File: config.mk
export PLATFORM = asap7
export DESIGN_NAME = approx_mult_err_engine
export DESIGN_NICKNAME = d
export VERILOG_FILES = /design/src/rtl/approx_mult_err_engine.sv
export SDC_FILE = /design/constraint.sdc
export NUM_CORES = 1
export LEC_CHECK = 0
export CAP_MARGIN = 20
export CORE_MARGIN = 3
export CORE_UTILIZATION = 45
export CORNER = WC
export CTS_BUF_LIST = BUFx4_ASAP7_75t_R BUFx8_ASAP7_75t_R
export CTS_CLUSTER_DIAMETER = 20
export CTS_CLUSTER_SIZE = 28
export DETAILED_ROUTE_END_ITERATION = 16
export DONT_BUFFER_PORTS = 1
export HOLD_SLACK_MARGIN = 6.0
export PLACE_DENSITY = 0.68
export SYNTH_ARGS = -nofsm -noshare
export SYNTH_HDL_FRONTEND = slang
export SYNTH_SLANG_ARGS = --single-unit
export TNS_END_PERCENT = 5
File: constraint.sdc
# times in ps, capacitances in fF
create_clock -name clk -period 1630 [get_ports clk]
set_input_delay 407.5 -clock clk [delete_from_list [all_inputs] [get_ports clk]]
set_output_delay 407.5 -clock clk [all_outputs]
set_load 2 [all_outputs]
File: src/rtl/approx_mult_err_engine.sv
// Error-characterization engine: sweeps all nonzero operand pairs through an attached
// multiplier and accumulates error count, distance, max distance and scaled relative error.
module approx_mult_err_engine #(
  parameter int W         = 4,
  parameter int LAT       = 0,
  parameter int RED_SCALE = 10000
) (
  input  logic             clk,
  input  logic             rst,
  input  logic             start,
  output logic [W-1:0]     op_a,
  output logic [W-1:0]     op_b,
  input  logic [2*W-1:0]   prod_in,
  output logic             busy,
  output logic             done,
  output logic [15:0]      err_count,
  output logic [31:0]      err_dist,
  output logic [2*W-1:0]   max_err,
  output logic [31:0]      red_sum
);

  localparam int PW = 2 * W;
  localparam int CW = (LAT > 0) ? $clog2(LAT + 1) : 1;
  localparam logic [W-1:0] OP_MAX = '1;

  typedef enum logic [2:0] {
    S_IDLE, S_DRIVE, S_CHECK, S_DIV, S_ACCUM, S_DONE
  } state_t;

  state_t r_state, w_state_next;

  logic [W-1:0]  r_a, r_b;
  logic [CW-1:0] r_lat_cnt;
  logic [PW-1:0] r_prod, r_ed, r_rem, r_max_err;
  logic [31:0]   r_quo, r_err_dist, r_red_sum;
  logic [4:0]    r_div_cnt;
  logic [15:0]   r_err_count;

  logic [PW-1:0] w_exact, w_ed, w_rem_next;
  logic [PW:0]   w_rem_shift, w_rem_sub;
  logic          w_qbit, w_lat_last, w_last_pair;
  logic [32:0]   w_red_add;
  logic [31:0]   w_red_next;

  assign w_exact     = PW'(r_a) * PW'(r_b);
  assign w_ed        = (r_prod >= w_exact) ? (r_prod - w_exact) : (w_exact - r_prod);
  assign w_lat_last  = (r_lat_cnt == CW'(LAT));
  assign w_last_pair = (r_a == OP_MAX) && (r_b == OP_MAX);

  // Restoring divider step: the dividend shifts out of r_quo while quotient bits shift in.
  assign w_rem_shift = {r_rem, r_quo[31]};
  assign w_rem_sub   = w_rem_shift - {1'b0, w_exact};
  assign w_qbit      = (w_rem_shift >= {1'b0, w_exact});
  assign w_rem_next  = w_qbit ? w_rem_sub[PW-1:0] : w_rem_shift[PW-1:0];

  assign w_red_add   = {1'b0, r_red_sum} + {1'b0, r_quo};
  assign w_red_next  = w_red_add[32] ? 32'hFFFF_FFFF : w_red_add[31:0];

  always_ff @(posedge clk) begin
    if (rst) r_state <= S_IDLE;
    else     r_state <= w_state_next;
  end

  always_comb begin
    w_state_next = r_state;
    busy         = 1'b0;
    done         = 1'b0;
    case (r_state)
      S_IDLE:  if (start) w_state_next = S_DRIVE;
      S_DRIVE: begin
        busy = 1'b1;
        if (w_lat_last) w_state_next = S_CHECK;
      end
      S_CHECK: begin
        busy         = 1'b1;
        w_state_next = (w_ed == '0) ? S_ACCUM : S_DIV;
      end
      S_DIV: begin
        busy = 1'b1;
        if (r_div_cnt == 5'd31) w_state_next = S_ACCUM;
      end
      S_ACCUM: begin
        busy         = 1'b1;
        w_state_next = w_last_pair ? S_DONE : S_DRIVE;
      end
      S_DONE: begin
        done = 1'b1;
        if (start) w_state_next = S_DRIVE;
      end
      default: w_state_next = S_IDLE;
    endcase
  end

  always_ff @(posedge clk) begin
    if (rst) begin
      r_a         <= '0;
      r_b         <= '0;
      r_lat_cnt   <= '0;
      r_prod      <= '0;
      r_ed        <= '0;
      r_rem       <= '0;
      r_quo       <= '0;
      r_div_cnt   <= '0;
      r_err_count <= '0;
      r_err_dist  <= '0;
      r_max_err   <= '0;
      r_red_sum   <= '0;
    end else begin
      case (r_state)
        S_IDLE, S_DONE: begin
          if (start) begin
            r_a         <= W'(1);
            r_b         <= W'(1);
            r_lat_cnt   <= '0;
            r_err_count <= '0;
            r_err_dist  <= '0;
            r_max_err   <= '0;
            r_red_sum   <= '0;
          end
        end
        S_DRIVE: begin
          if (w_lat_last) begin
            r_prod    <= prod_in;
            r_lat_cnt <= '0;
          end else begin
            r_lat_cnt <= r_lat_cnt + CW'(1);
          end
        end
        S_CHECK: begin
          r_ed      <= w_ed;
          r_quo     <= 32'(w_ed) * 32'(RED_SCALE);
          r_rem     <= '0;
          r_div_cnt <= '0;
        end
        S_DIV: begin
          r_rem     <= w_rem_next;
          r_quo     <= {r_quo[30:0], w_qbit};
          r_div_cnt <= r_div_cnt + 5'd1;
        end
        S_ACCUM: begin
          if (r_ed != '0) begin
            r_err_count <= r_err_count + 16'd1;
            r_err_dist  <= r_err_dist + 32'(r_ed);
            r_red_sum   <= w_red_next;
            if (r_ed > r_max_err) r_max_err <= r_ed;
          end
          // Operands stay on the final pair once the sweep ends.
          if (!w_last_pair) begin
            if (r_b == OP_MAX) begin
              r_b <= W'(1);
              r_a <= r_a + W'(1);
            end else begin
              r_b <= r_b + W'(1);
            end
          end
        end
        default: ;
      endcase
    end
  end

  assign op_a      = r_a;
  assign op_b      = r_b;
  assign err_count = r_err_count;
  assign err_dist  = r_err_dist;
  assign max_err   = r_max_err;
  assign red_sum   = r_red_sum;

endmodule
==> results of run 1 <==
registers in the layout (all words and copies together), names as in the netlist:
name	flops
err_dist	32
max_err	8
r_prod	8
r_div_cnt	5
r_ed	8
red_sum	32
op_b	4
r_quo	32
r_state	3
err_count	16
op_a	4
r_rem	8
where the power goes:
part	switching, mW	total (mW)	internal (mW)
combinational	0.299	0.552	0.251
clock	0.0362	0.0687	0.0325
sequential	0.0216	0.134	0.112
area by class of cell:
class                   instances  area share [%]
flip-flops and latches        160            24.3
repair buffers                 33            1.28
inverters                     168            3.93
multi-input cells            1129            66.0
clock buffers                  20            1.67
well taps                     150            2.28
clock inverters                12           0.554
worst paths after layout:
| kind | start | endpoint | slack, ps | depth (start not counted) |
|---|---|---|---|---|
| min | red_sum[3] | red_sum[3] | 78 | 1 |
| max | op_a[1] | r_quo[16] | 61 | 28 |
| max reg2reg | op_a[1] | r_quo[16] | 61 | 28 |
| min reg2reg | red_sum[3] | red_sum[3] | 78 | 1 |
cell families (layout without fill, tap and decap cells):
| group | after synthesis | after routing |
|---|---|---|
| buf+inv | 309 | 233 |
| xor+xnor | 123 | 123 |
| flops | 160 | 160 |
| simple gates | 533 | 533 |
| compound gates | 405 | 405 |
| fa+ha+maj | 68 | 68 |
placed cells by master (no fill, tap or decap), drive strengths merged, types with 7 or more instances in the layout:
master    n
AND2     64
AND3     62
AND4     20
AO21    101
AO22     11
AO221     9
AO32     22
AOI21    34
AOI211   14
AOI22    13
BUF      53
DFFHQN  160
FA       21
INV     180
MAJ      47
NAND2   105
NOR2     65
OA21     65
OA211    54
OA31      7
OAI21    38
OAI22    18
OR2      70
OR3      95
OR4      30
OR5       8
XNOR2   102
XOR2     21
metrics by stage:
step                      setup WS [ps]  instance area [um2]
after floorplan                   -93.9                  192
after global placement             2.59                  187
after detailed placement          -7.65                  187
after CTS                          19.5                  192
after global routing             -0.407                  192
final                              61.0                  192
timing repair:
item,in CTS,in global routing
endpoints found under the setup margin,2,6
gates resized for setup,0,1
setup buffers,2,2
pin swaps,1,2
hold endpoints to repair,0,0
worst max-delay path, delay by kind of cell (launching register included):
family | cells | cell delay (ps)
and+or+nand+nor | 9 | 450
AOI/OAI and AO/OA | 8 | 447
adders and majority gates | 3 | 221
xor gates and xnor gates | 2 | 110
buffers and inverters | 6 | 225
DFF | 1 | 87
layer usage:
| metal | vias to the layer above | global-route usage (%) |
|---|---|---|
| M4 | 109 | 2.09 |
| M2 | 7468 | 15.4 |
| M7 | - | 0 |
| M3 | 662 | 14.3 |
| M6 | 0 | 0 |
| M5 | 0 | 1.61 |
| M1 | 5236 | - |
==> summary.md, run 1 <==
| Metric | Value |
|---|---|
| Status | `complete, no violations` |
| Remaining antenna violation count | `0` |
| Layout Cells excl Fill | `about 1.7k` |
| List of most frequent post-synthesis cells | `INVx1 (162), DFFHQNx1 (160), BUFx2 (124), NAND2x1 (105), AO21x1 (101)` |
| Fin crit period | `around 1600 ps` |
| CTS HTree Levels | `4` |
| Fin crit share | `96.3%` |
| First-pass detailed-route iteration total | `4` |
| Compound-Gate Fraction of Synth Area | `about 25%` |
| Die W | `approximately 27 um` |
| Max clock buf depth | `2` |
| Syn nets | `1630` |
| Synth area leaders | `DFFHQNx1 (24%), XNOR2x2 (8.2%), NAND2x1 (4.8%)` |
| XOR/XNOR share of the synthesized area | `10.3%` |
| Fmax | `637 MHz` |
| Max Fanout on Critical Path | `16` |
| Synthesized area per cell | `approximately 0.12 um2` |
| Count of final setup violators | `0` |
| CTS tree | `built` |
| Drc violations | `0` |
| Sequential area share after synthesis | `between 20% and 30%` |
| Grt total ovfl | `0` |
| Worst Setup End Kind | `flip-flop` |
| # rows | `75` |
| Vias per inst | `8.06` |
| M2 WL | `1610 um` |
| Synth area leader | `DFFHQNx1` |
| 1st-iter DRT viols | `354` |
| Top cell type's share of synthesized area | `around a quarter` |
| Ys async rst share | `0%` |
| DR WL/cell | `2.48 um` |
| P_leak | `2530 nW` |
| Starting density of the core | `46.0%` |
| I/O pin cnt | `109` |
| Adder-cell share of the synthesized area | `5.45%` |
| Setup Total Neg Slack | `0 ps` |
| Final Hold Slack | `77.8 ps` |
| Filler cells | `2016` |
| Startpoint types | `flip-flop` |
| Area growth syn-to-layout | `0.160%` |
| Diodes inserted | `0` |
| Setup Crit Path Kind | `flip-flop to flip-flop` |
| Die height | `26.6 um` |
| M3 WL post-DR | `2070 um` |
| First-pass GRT wire length | `about 6400 um` |
| Post-Syn Area | `192 um2` |
| Vias in the first global route | `12.1k` |
| Largest net degree at the start of global routing | `62` |
| Clock Skew | `about 10 ps` |
| Unique masters post-synth | `50` |
| Max Used Layer | `M5` |
| # port buffers | `0` |
| Gpl congestion | `0.580` |
| Hold crit path type | `flip-flop to flip-flop` |
| Hold-fix buffers, CTS | `0` |
| Core area | `417 um2` |
| Skew-Pair Late Insertion Delay | `124 ps` |
| Slowest cell on the critical path | `FAx1` |
| Post-Synthesis Cells | `1598` |
| Final hold vios | `0` |
| WL final | `4140 um` |
| Clock transition at path regs | `27 ps` |
| Yosys Warn Count | `1` |
| Hpwl dp | `3170 um` |
| Multi-input gate area | `127 um2` |
| Die area | `709 um2` |
| CTS buffer count | `17` |
| Fraction of layout cells with a size suffix above 1 | `34.1%` |
| Total power | `0.754 mW` |
| Slew headroom | `18.5%` |
| Seq cells post-synth | `160` |
| DR WL M4 | `roughly 340 um` |
| Worst vdd ir | `roughly 1900 uV` |
| FF/Latch Area | `around 47 um2` |
| Vias | `between 10k and 15k` |
| Max-cap violations | `0` |
| # nets final | `1541` |
| Final core occ | `46.1%` |
| Largest family of logic cells by synthesized area | `simple AND/OR/NAND/NOR gates` |
| Placed Cells | `1636` |
| PwrDens | `3930 nW/um2` |
| Ys flop type | `DFFHQNx1` |
| Simple-gate share of the synthesized area | `25.4%` |
| Gr usage total | `slightly below 7%` |
| Clock Sinks | `between 150 and 200` |
| Worst Path Required | `1731 ps` |
| Root buffer cell | `BUFx4` |
| Most frequent cell after synthesis | `INVx1` |
| Worst path arrival time | `1670 ps` |
| Crit-path max cell delay | `just under 90 ps` |
| Worst-Margin Slew | `between 200 and 300 ps` |
| Fin. max-slew vios | `0` |
Power figures use the tool's default switching activity.
==> run 2: changes to the inputs <==
CELL_PAD_IN_SITES_DETAIL_PLACEMENT = 2   (was default)
CELL_PAD_IN_SITES_GLOBAL_PLACEMENT = 2   (was default)
CORE_UTILIZATION = 38   (was 45)
PLACE_DENSITY = 0.83   (was 0.68)
==> run 2 against run 1 <==
  * Hold slack better by 0.11 ps
  * Global-route usage increased by 0.059 points
  * Clock skew down 0.81 ps
  * Critical path depth fell by 2
  * Routed wire length up 15%
  * Highest routed layer unchanged
  * First-iteration DRC count fell by 24%
  * Core utilization shrank 6.7 points
  * Register-to-register slack better by 13 ps
  * Via count increased by 1.9%
  * Combinational power rose by 3%
  * Sequential power hardly changed
==> summary.md, run 2 (synthesis results as in run 1) <==
| Metric | Value |
|---|---|
| Status | `complete, no violations (unchanged)` |
| # rows | `82 (was 75)` |
| Max Fanout on Critical Path | `20 (was 16)` |
| # port buffers | `0 (unchanged)` |
| Design area | `195 um2 (was 192 um2)` |
| Die W | `28.5 um (was 26.6 um)` |
| Vias in the first global route | `13.0k (was 12.1k)` |
| Grt total ovfl | `0 (unchanged)` |
| Commonest non-fill, non-tap cells in the layout | `INVx1 (161), DFFHQNx1 (159), NAND2x1 (105) (unchanged)` |
| Worst path arrival time | `1635 ps (was 1670 ps)` |
| FF/Latch Area | `46.7 um2 (unchanged)` |
| Multi-input gate area | `127 um2 (unchanged)` |
| Clock Skew | `9.23 ps (was 10.0 ps)` |
| Vias | `13.7k (was 13.5k)` |
| Startpoint types | `flip-flop (unchanged)` |
| Filler cells | `2929 (was 2016)` |
| Hold crit path type | `flip-flop to flip-flop (unchanged)` |
| # nets final | `1551 (was 1541)` |
| Fraction of layout cells with a size suffix above 1 | `34.5% (was 34.1%)` |
| Placed cell areas | `188 um2 (was 187 um2)` |
| Largest net degree at the start of global routing | `62 (unchanged)` |
| Worst Setup End Kind | `flip-flop (unchanged)` |
| Clock transition at path regs | `29 ps (was 27 ps)` |
| M3 WL post-DR | `2410 um (was 2070 um)` |
| Die area | `810 um2 (was 709 um2)` |
| PwrDens | `3990 nW/um2 (was 3930 nW/um2)` |
| RSZ-0062 raised after global routing | `no` |
| Crit-path max cell delay | `122 ps (was 89 ps)` |
| Worst r2r path cells | `26 (was 28)` |
| Slew headroom | `20.7% (was 18.5%)` |
| Most common cell after layout, fill and taps aside | `INVx1 (unchanged)` |
| Hpwl dp | `3640 um (was 3170 um)` |
| Fin. max-slew vios | `0 (unchanged)` |
| Reg2reg setup slack | `74 ps (was 61 ps)` |
| Final core occ | `39.3% (was 46.1%)` |
| 1st-iter DRT viols | `270 (was 354)` |
| CTS tree | `built (unchanged)` |
| Hold-fix buffers, CTS | `0 (unchanged)` |
| Starting density of the core | `38.6% (was 46.0%)` |
| Count of final setup violators | `0 (unchanged)` |
| Max-cap violations | `0 (unchanged)` |
| CTS HTree Levels | `4 (unchanged)` |
| DR WL M4 | `351 um (was 341 um)` |
| Vias per inst | `8.10 (was 8.06)` |
| Worst path buffer plus inverter count | `7 (was 6)` |
| Setup crit end | `r_quo[16] (unchanged)` |
| Diodes inserted | `0 (unchanged)` |
| Fin crit period | `1556 ps (was 1569 ps)` |
| Worst Path Required | `1709 ps (was 1731 ps)` |
| Die height | `28.5 um (was 26.6 um)` |
| P_leak | `2560 nW (was 2530 nW)` |
| Gr usage total | `6.98% (was 6.92%)` |
| Worst vdd ir | `2010 uV (was 1900 uV)` |
| Area growth syn-to-layout | `1.83% (was 0.160%)` |
| Max clock buf depth | `2 (unchanged)` |
| Fmax | `643 MHz (was 637 MHz)` |
| First-pass detailed-route iteration total | `4 (unchanged)` |
| Skew-Pair Late Insertion Delay | `101 ps (was 124 ps)` |
| Gpl congestion | `0.579 (was 0.580)` |
| Delay-heaviest family, CP | `buffers and inverters (was simple AND/OR/NAND/NOR gates)` |
| Core area | `496 um2 (was 417 um2)` |
| Number of cells on the critical path | `26 (was 28)` |
| Slowest cell on the critical path | `FAx1 (unchanged)` |
| Setup Crit Path Kind | `flip-flop to flip-flop (unchanged)` |
| Reg2Reg Capture Point | `r_quo[16] (unchanged)` |
| Worst-Margin Slew | `254 ps (was 261 ps)` |
| First-pass GRT wire length | `7200 um (was 6430 um)` |
| Drc violations | `0 (unchanged)` |
| I/O pin cnt | `109 (unchanged)` |
| Remaining antenna violation count | `0 (unchanged)` |
| CP Launch Point | `op_b[2] (was op_a[1])` |
| Total power | `0.778 mW (was 0.754 mW)` |
| WL final | `4760 um (was 4140 um)` |
| Root buffer cell | `BUFx8 (was BUFx4)` |
| Fin crit share | `95.5% (was 96.3%)` |
| Final hold vios | `0 (unchanged)` |
| M2 WL | `1850 um (was 1610 um)` |
| Clock Sinks | `160 (unchanged)` |
| Reg-to-reg startpoint | `op_b[2] (was op_a[1])` |
| CTS buffer count | `17 (unchanged)` |
| DR WL/cell | `2.81 um (was 2.48 um)` |
## run 2: worst min-delay path by stage
stage,startpoint,endpoint,cells after the start
floorplan,red_sum[3],red_sum[3],1
global placement,red_sum[3],red_sum[3],1
detailed placement,red_sum[3],red_sum[3],1
CTS,red_sum[3],red_sum[3],1
global route,red_sum[3],red_sum[3],1
finish,red_sum[3],red_sum[3],1
## run 2: worst reg2reg max path, delay by kind of cell, from the launching register on
| family | cells | stage delay (ps) |
|---|---|---|
| xor+xnor | 4 | 241 |
| buf+inv | 7 | 342 |
| fa+ha+maj | 4 | 336 |
| simple gates | 5 | 241 |
| compound gates | 6 | 286 |
| flops | 1 | 87 |
## run 2: power breakdown
part	total (mW)	switching, mW	internal (mW)	leakage [nW]
clock network	0.0754	0.0408	0.0345	85.0
logic	0.569	0.309	0.258	2060
registers	0.133	0.0210	0.112	408
total	0.778	0.371	0.404	2560
## run 2: timing repair
| action | 4_1_cts | 5_1_grt |
|---|---|---|
| gates resized for setup | 0 | 1 |
| setup endpoints to repair | 1 | 8 |
| gates cloned | 0 | 0 |
| setup buffers | 2 | 7 |
| pin swaps | 1 | 3 |
## run 2: cell type report
type                    count  area share (%)
clock buffers              19            1.67
clock inverters            13            1.56
flip-flops and latches    160            23.9
multi-input cells        1129            64.9
well taps                 164            2.45
inverters                 168            3.87
repair buffers             43            1.65
## run 2: metal layers
layer	up-vias	part of all wire [%]	track usage [%]
M7	-	0	0
M6	0	0	0
M5	0	3.1	1.83
M4	119	7.4	2.51
M3	517	51	14.6
M2	7842	39	14.7
M1	5256	-	-
## run 2: per-stage QoR
| step | instances | setup TNS (ps) | worst slack (ps) | hold WS (ps) |
|---|---|---|---|---|
| 5_1_grt | 1696 | 0 | 21.7 | 82.1 |
| 6_report | 1696 | 0 | 73.7 | 77.9 |
| 4_1_cts | 1689 | 0 | 1.02 | 78.3 |
| 3_5_place_dp | 1655 | 0 | 0.466 | 78.0 |
| 3_3_place_gp | 1655 | 0 | 29.4 | 76.1 |
| 2_1_floorplan | 1598 | -796 | -93.9 | 74.1 |
==> run 3: changes to the inputs <==
CORE_UTILIZATION = 29   (was 38)
PLACE_DENSITY = 0.68   (was 0.83)
==> run 3 against run 2 <==
  * Sequential share of layout area is 0.13 points lower
  * Non-clock buffer count rose by 2
  * Largest power group unchanged
  * Clock-buffer cell count is 3 higher
  * Critical endpoint unchanged
==> summary.md, run 3 (synthesis results as in run 1) <==
| Metric | Value |
|---|---|
| Filler cells | `3645 (was 2929)` |
| 1st-iter DRT viols | `249 (was 270)` |
| Startpoint types | `flip-flop (unchanged)` |
| Root buffer cell | `BUFx8 (unchanged)` |
| I/O pin cnt | `109 (unchanged)` |
| CTS HTree Levels | `4 (unchanged)` |
| Gr usage total | `5.91% (was 6.98%)` |
| Crit-path max cell delay | `107 ps (was 122 ps)` |
| CTS tree | `built (unchanged)` |
| Post-placement worst setup slack | `-32.3 ps (was 0.466 ps)` |
| RSZ-0062 raised after global routing | `no (unchanged)` |
| PwrDens | `3930 nW/um2 (was 3990 nW/um2)` |
| Area growth syn-to-layout | `2.37% (was 1.83%)` |
| Final core occ | `30.1% (was 39.3%)` |
| Fmax | `641 MHz (was 643 MHz)` |
| Fraction of layout cells with a size suffix above 1 | `34.6% (was 34.5%)` |
| Vias | `13.7k (about the same)` |
| Diodes inserted | `0 (unchanged)` |
| P_leak | `2560 nW (about the same)` |
| Max Fanout on Critical Path | `25 (was 20)` |
| Setup Crit Path Kind | `flip-flop to flip-flop (unchanged)` |
| Core area | `651 um2 (was 496 um2)` |
| Hold Crit Start | `red_sum[3] (unchanged)` |
| Worst-Margin Slew | `266 ps (was 254 ps)` |
| Hpwl dp | `3840 um (was 3640 um)` |
| Worst path arrival time | `1638 ps (was 1635 ps)` |
| # nets final | `1553 (was 1551)` |
| Slowest cell on the critical path | `DFFHQNx1 (was FAx1)` |
| Clock transition at path regs | `27 ps (was 29 ps)` |
| Max clock buf depth | `2 (unchanged)` |
| DR WL/cell | `2.84 um (was 2.81 um)` |
| CP most frequent cell | `BUFx3` |
| Hold Path End | `red_sum[3] (unchanged)` |
| Fin. max-slew vios | `0 (unchanged)` |
| Final hold vios | `0 (unchanged)` |
| Hold-fix buffers, CTS | `0 (unchanged)` |
| Final Hold Slack | `77.2 ps (was 77.9 ps)` |
| Worst Path Required | `1707 ps (was 1709 ps)` |
| Max-cap violations | `0 (unchanged)` |
| Die W | `31.7 um (was 28.5 um)` |
| Die area | `1010 um2 (was 810 um2)` |
| Starting density of the core | `29.4% (was 38.6%)` |
| Commonest non-fill, non-tap cells in the layout | `INVx1 (161), DFFHQNx1 (159), NAND2x1 (105) (unchanged)` |
| First-pass GRT wire length | `7510 um (was 7200 um)` |
| WL final | `5020 um (was 4760 um)` |
| Total power | `0.772 mW (was 0.778 mW)` |
| Count of final setup violators | `0 (unchanged)` |
| Hold Path Depth | `1 (unchanged)` |
| # rows | `94 (was 82)` |
| Grt total ovfl | `0 (unchanged)` |
| Worst vdd ir | `1950 uV (was 2010 uV)` |
| Fin crit period | `1561 ps (was 1556 ps)` |
| Worst r2r path cells | `29 (was 26)` |
| CTS buffer count | `17 (unchanged)` |
| Drc violations | `0 (unchanged)` |
| Skew-Pair Late Insertion Delay | `99 ps (was 101 ps)` |
| Clock Sinks | `160 (unchanged)` |
| Reg-to-reg startpoint | `op_a[0] (was op_b[2])` |
| Fin crit share | `95.8% (was 95.5%)` |
| Remaining antenna violation count | `0 (unchanged)` |
| Clock Skew | `7.64 ps (was 9.23 ps)` |
| Hold crit path type | `flip-flop to flip-flop (unchanged)` |
| Vias per inst | `7.74 (was 8.10)` |
| First-pass detailed-route iteration total | `6 (was 4)` |
| Die height | `31.7 um (was 28.5 um)` |
| Gpl congestion | `0.557 (was 0.579)` |
| Reg2Reg Capture Point | `r_quo[16] (unchanged)` |
| Most common cell after layout, fill and taps aside | `INVx1 (unchanged)` |
| Status | `complete, no violations (unchanged)` |
| Worst Setup End Kind | `flip-flop (unchanged)` |
| Largest net degree at the start of global routing | `62 (unchanged)` |
| Vias in the first global route | `13.0k (about the same)` |
| Setup Total Neg Slack | `0 ps (unchanged)` |
| Reg2reg setup slack | `69 ps (was 74 ps)` |
| Post-route setup slack | `69.1 ps (was 73.7 ps)` |
| # port buffers | `0 (unchanged)` |
| Slew headroom | `16.9% (was 20.7%)` |
## run 3: cell count changes in the layout (fill, tap and decap cells not counted), sizes merged
cell     previous run  this run
INV               173       176
CKINVDC             8         2
BUF                62        67
## run 3: worst max-delay path: cells and delay by family (launching register included)
family | cells | cell delay, ps
xor gates and xnor gates | 1 | 63
adders and majority gates | 3 | 205
AOI/OAI and AO/OA | 7 | 357
buffers and inverters | 8 | 294
DFF | 1 | 107
and+or+nand+nor | 10 | 506
## run 3: timing repair
item                                    4_1_cts  5_1_grt
gates resized for setup                       0        2
setup buffers                                 2        9
endpoints found under the setup margin        4        5
pin swaps                                     2        5
## run 3: routing by layer
metal	GRT usage [%]	routed length (um)	part of all wire [%]	vias to the layer above
M3	12.5	2540	51	395
M6	0	0	0	0
M7	0	0	0	-
M1	-	-	-	5261
M2	12.9	2080	41	7937
M5	1.33	138	2.8	0
M4	1.74	259	5.2	109
## run 3: stage by stage
step,std cells,area [um2]
floorplan,1598,192
global placement,1727,190
detailed placement,1727,190
CTS,1761,195
global route,1770,196
finish,1770,196
## run 3: layout make-up
class	count	area [um2]	share of cell area, %
clock inverters	10	1.36	0.691
inverters	168	7.55	3.85
well taps	236	6.88	3.51
clock buffers	22	3.70	1.89
flip-flops and latches	160	46.7	23.8
multi-input cells	1129	127	64.5
repair buffers	45	3.40	1.73
## run 3: how the worst max path moves through the flow
stage,slack [ps],to,startpoint
floorplan,-94,r_quo[14],op_a[2]
global placement,-2,r_quo[20],op_a[0]
detailed placement,-32,r_quo[20],op_a[0]
CTS,1,r_quo[16],op_a[1]
global route,5,r_quo[16],op_a[0]
finish,69,r_quo[16],op_a[0]
## run 3: where the power goes
part | internal [mW] | leakage [nW] | switching (mW)
registers | 0.112 | 408 | 0.0222
clock network | 0.0368 | 84.5 | 0.0374
logic | 0.254 | 2070 | 0.307
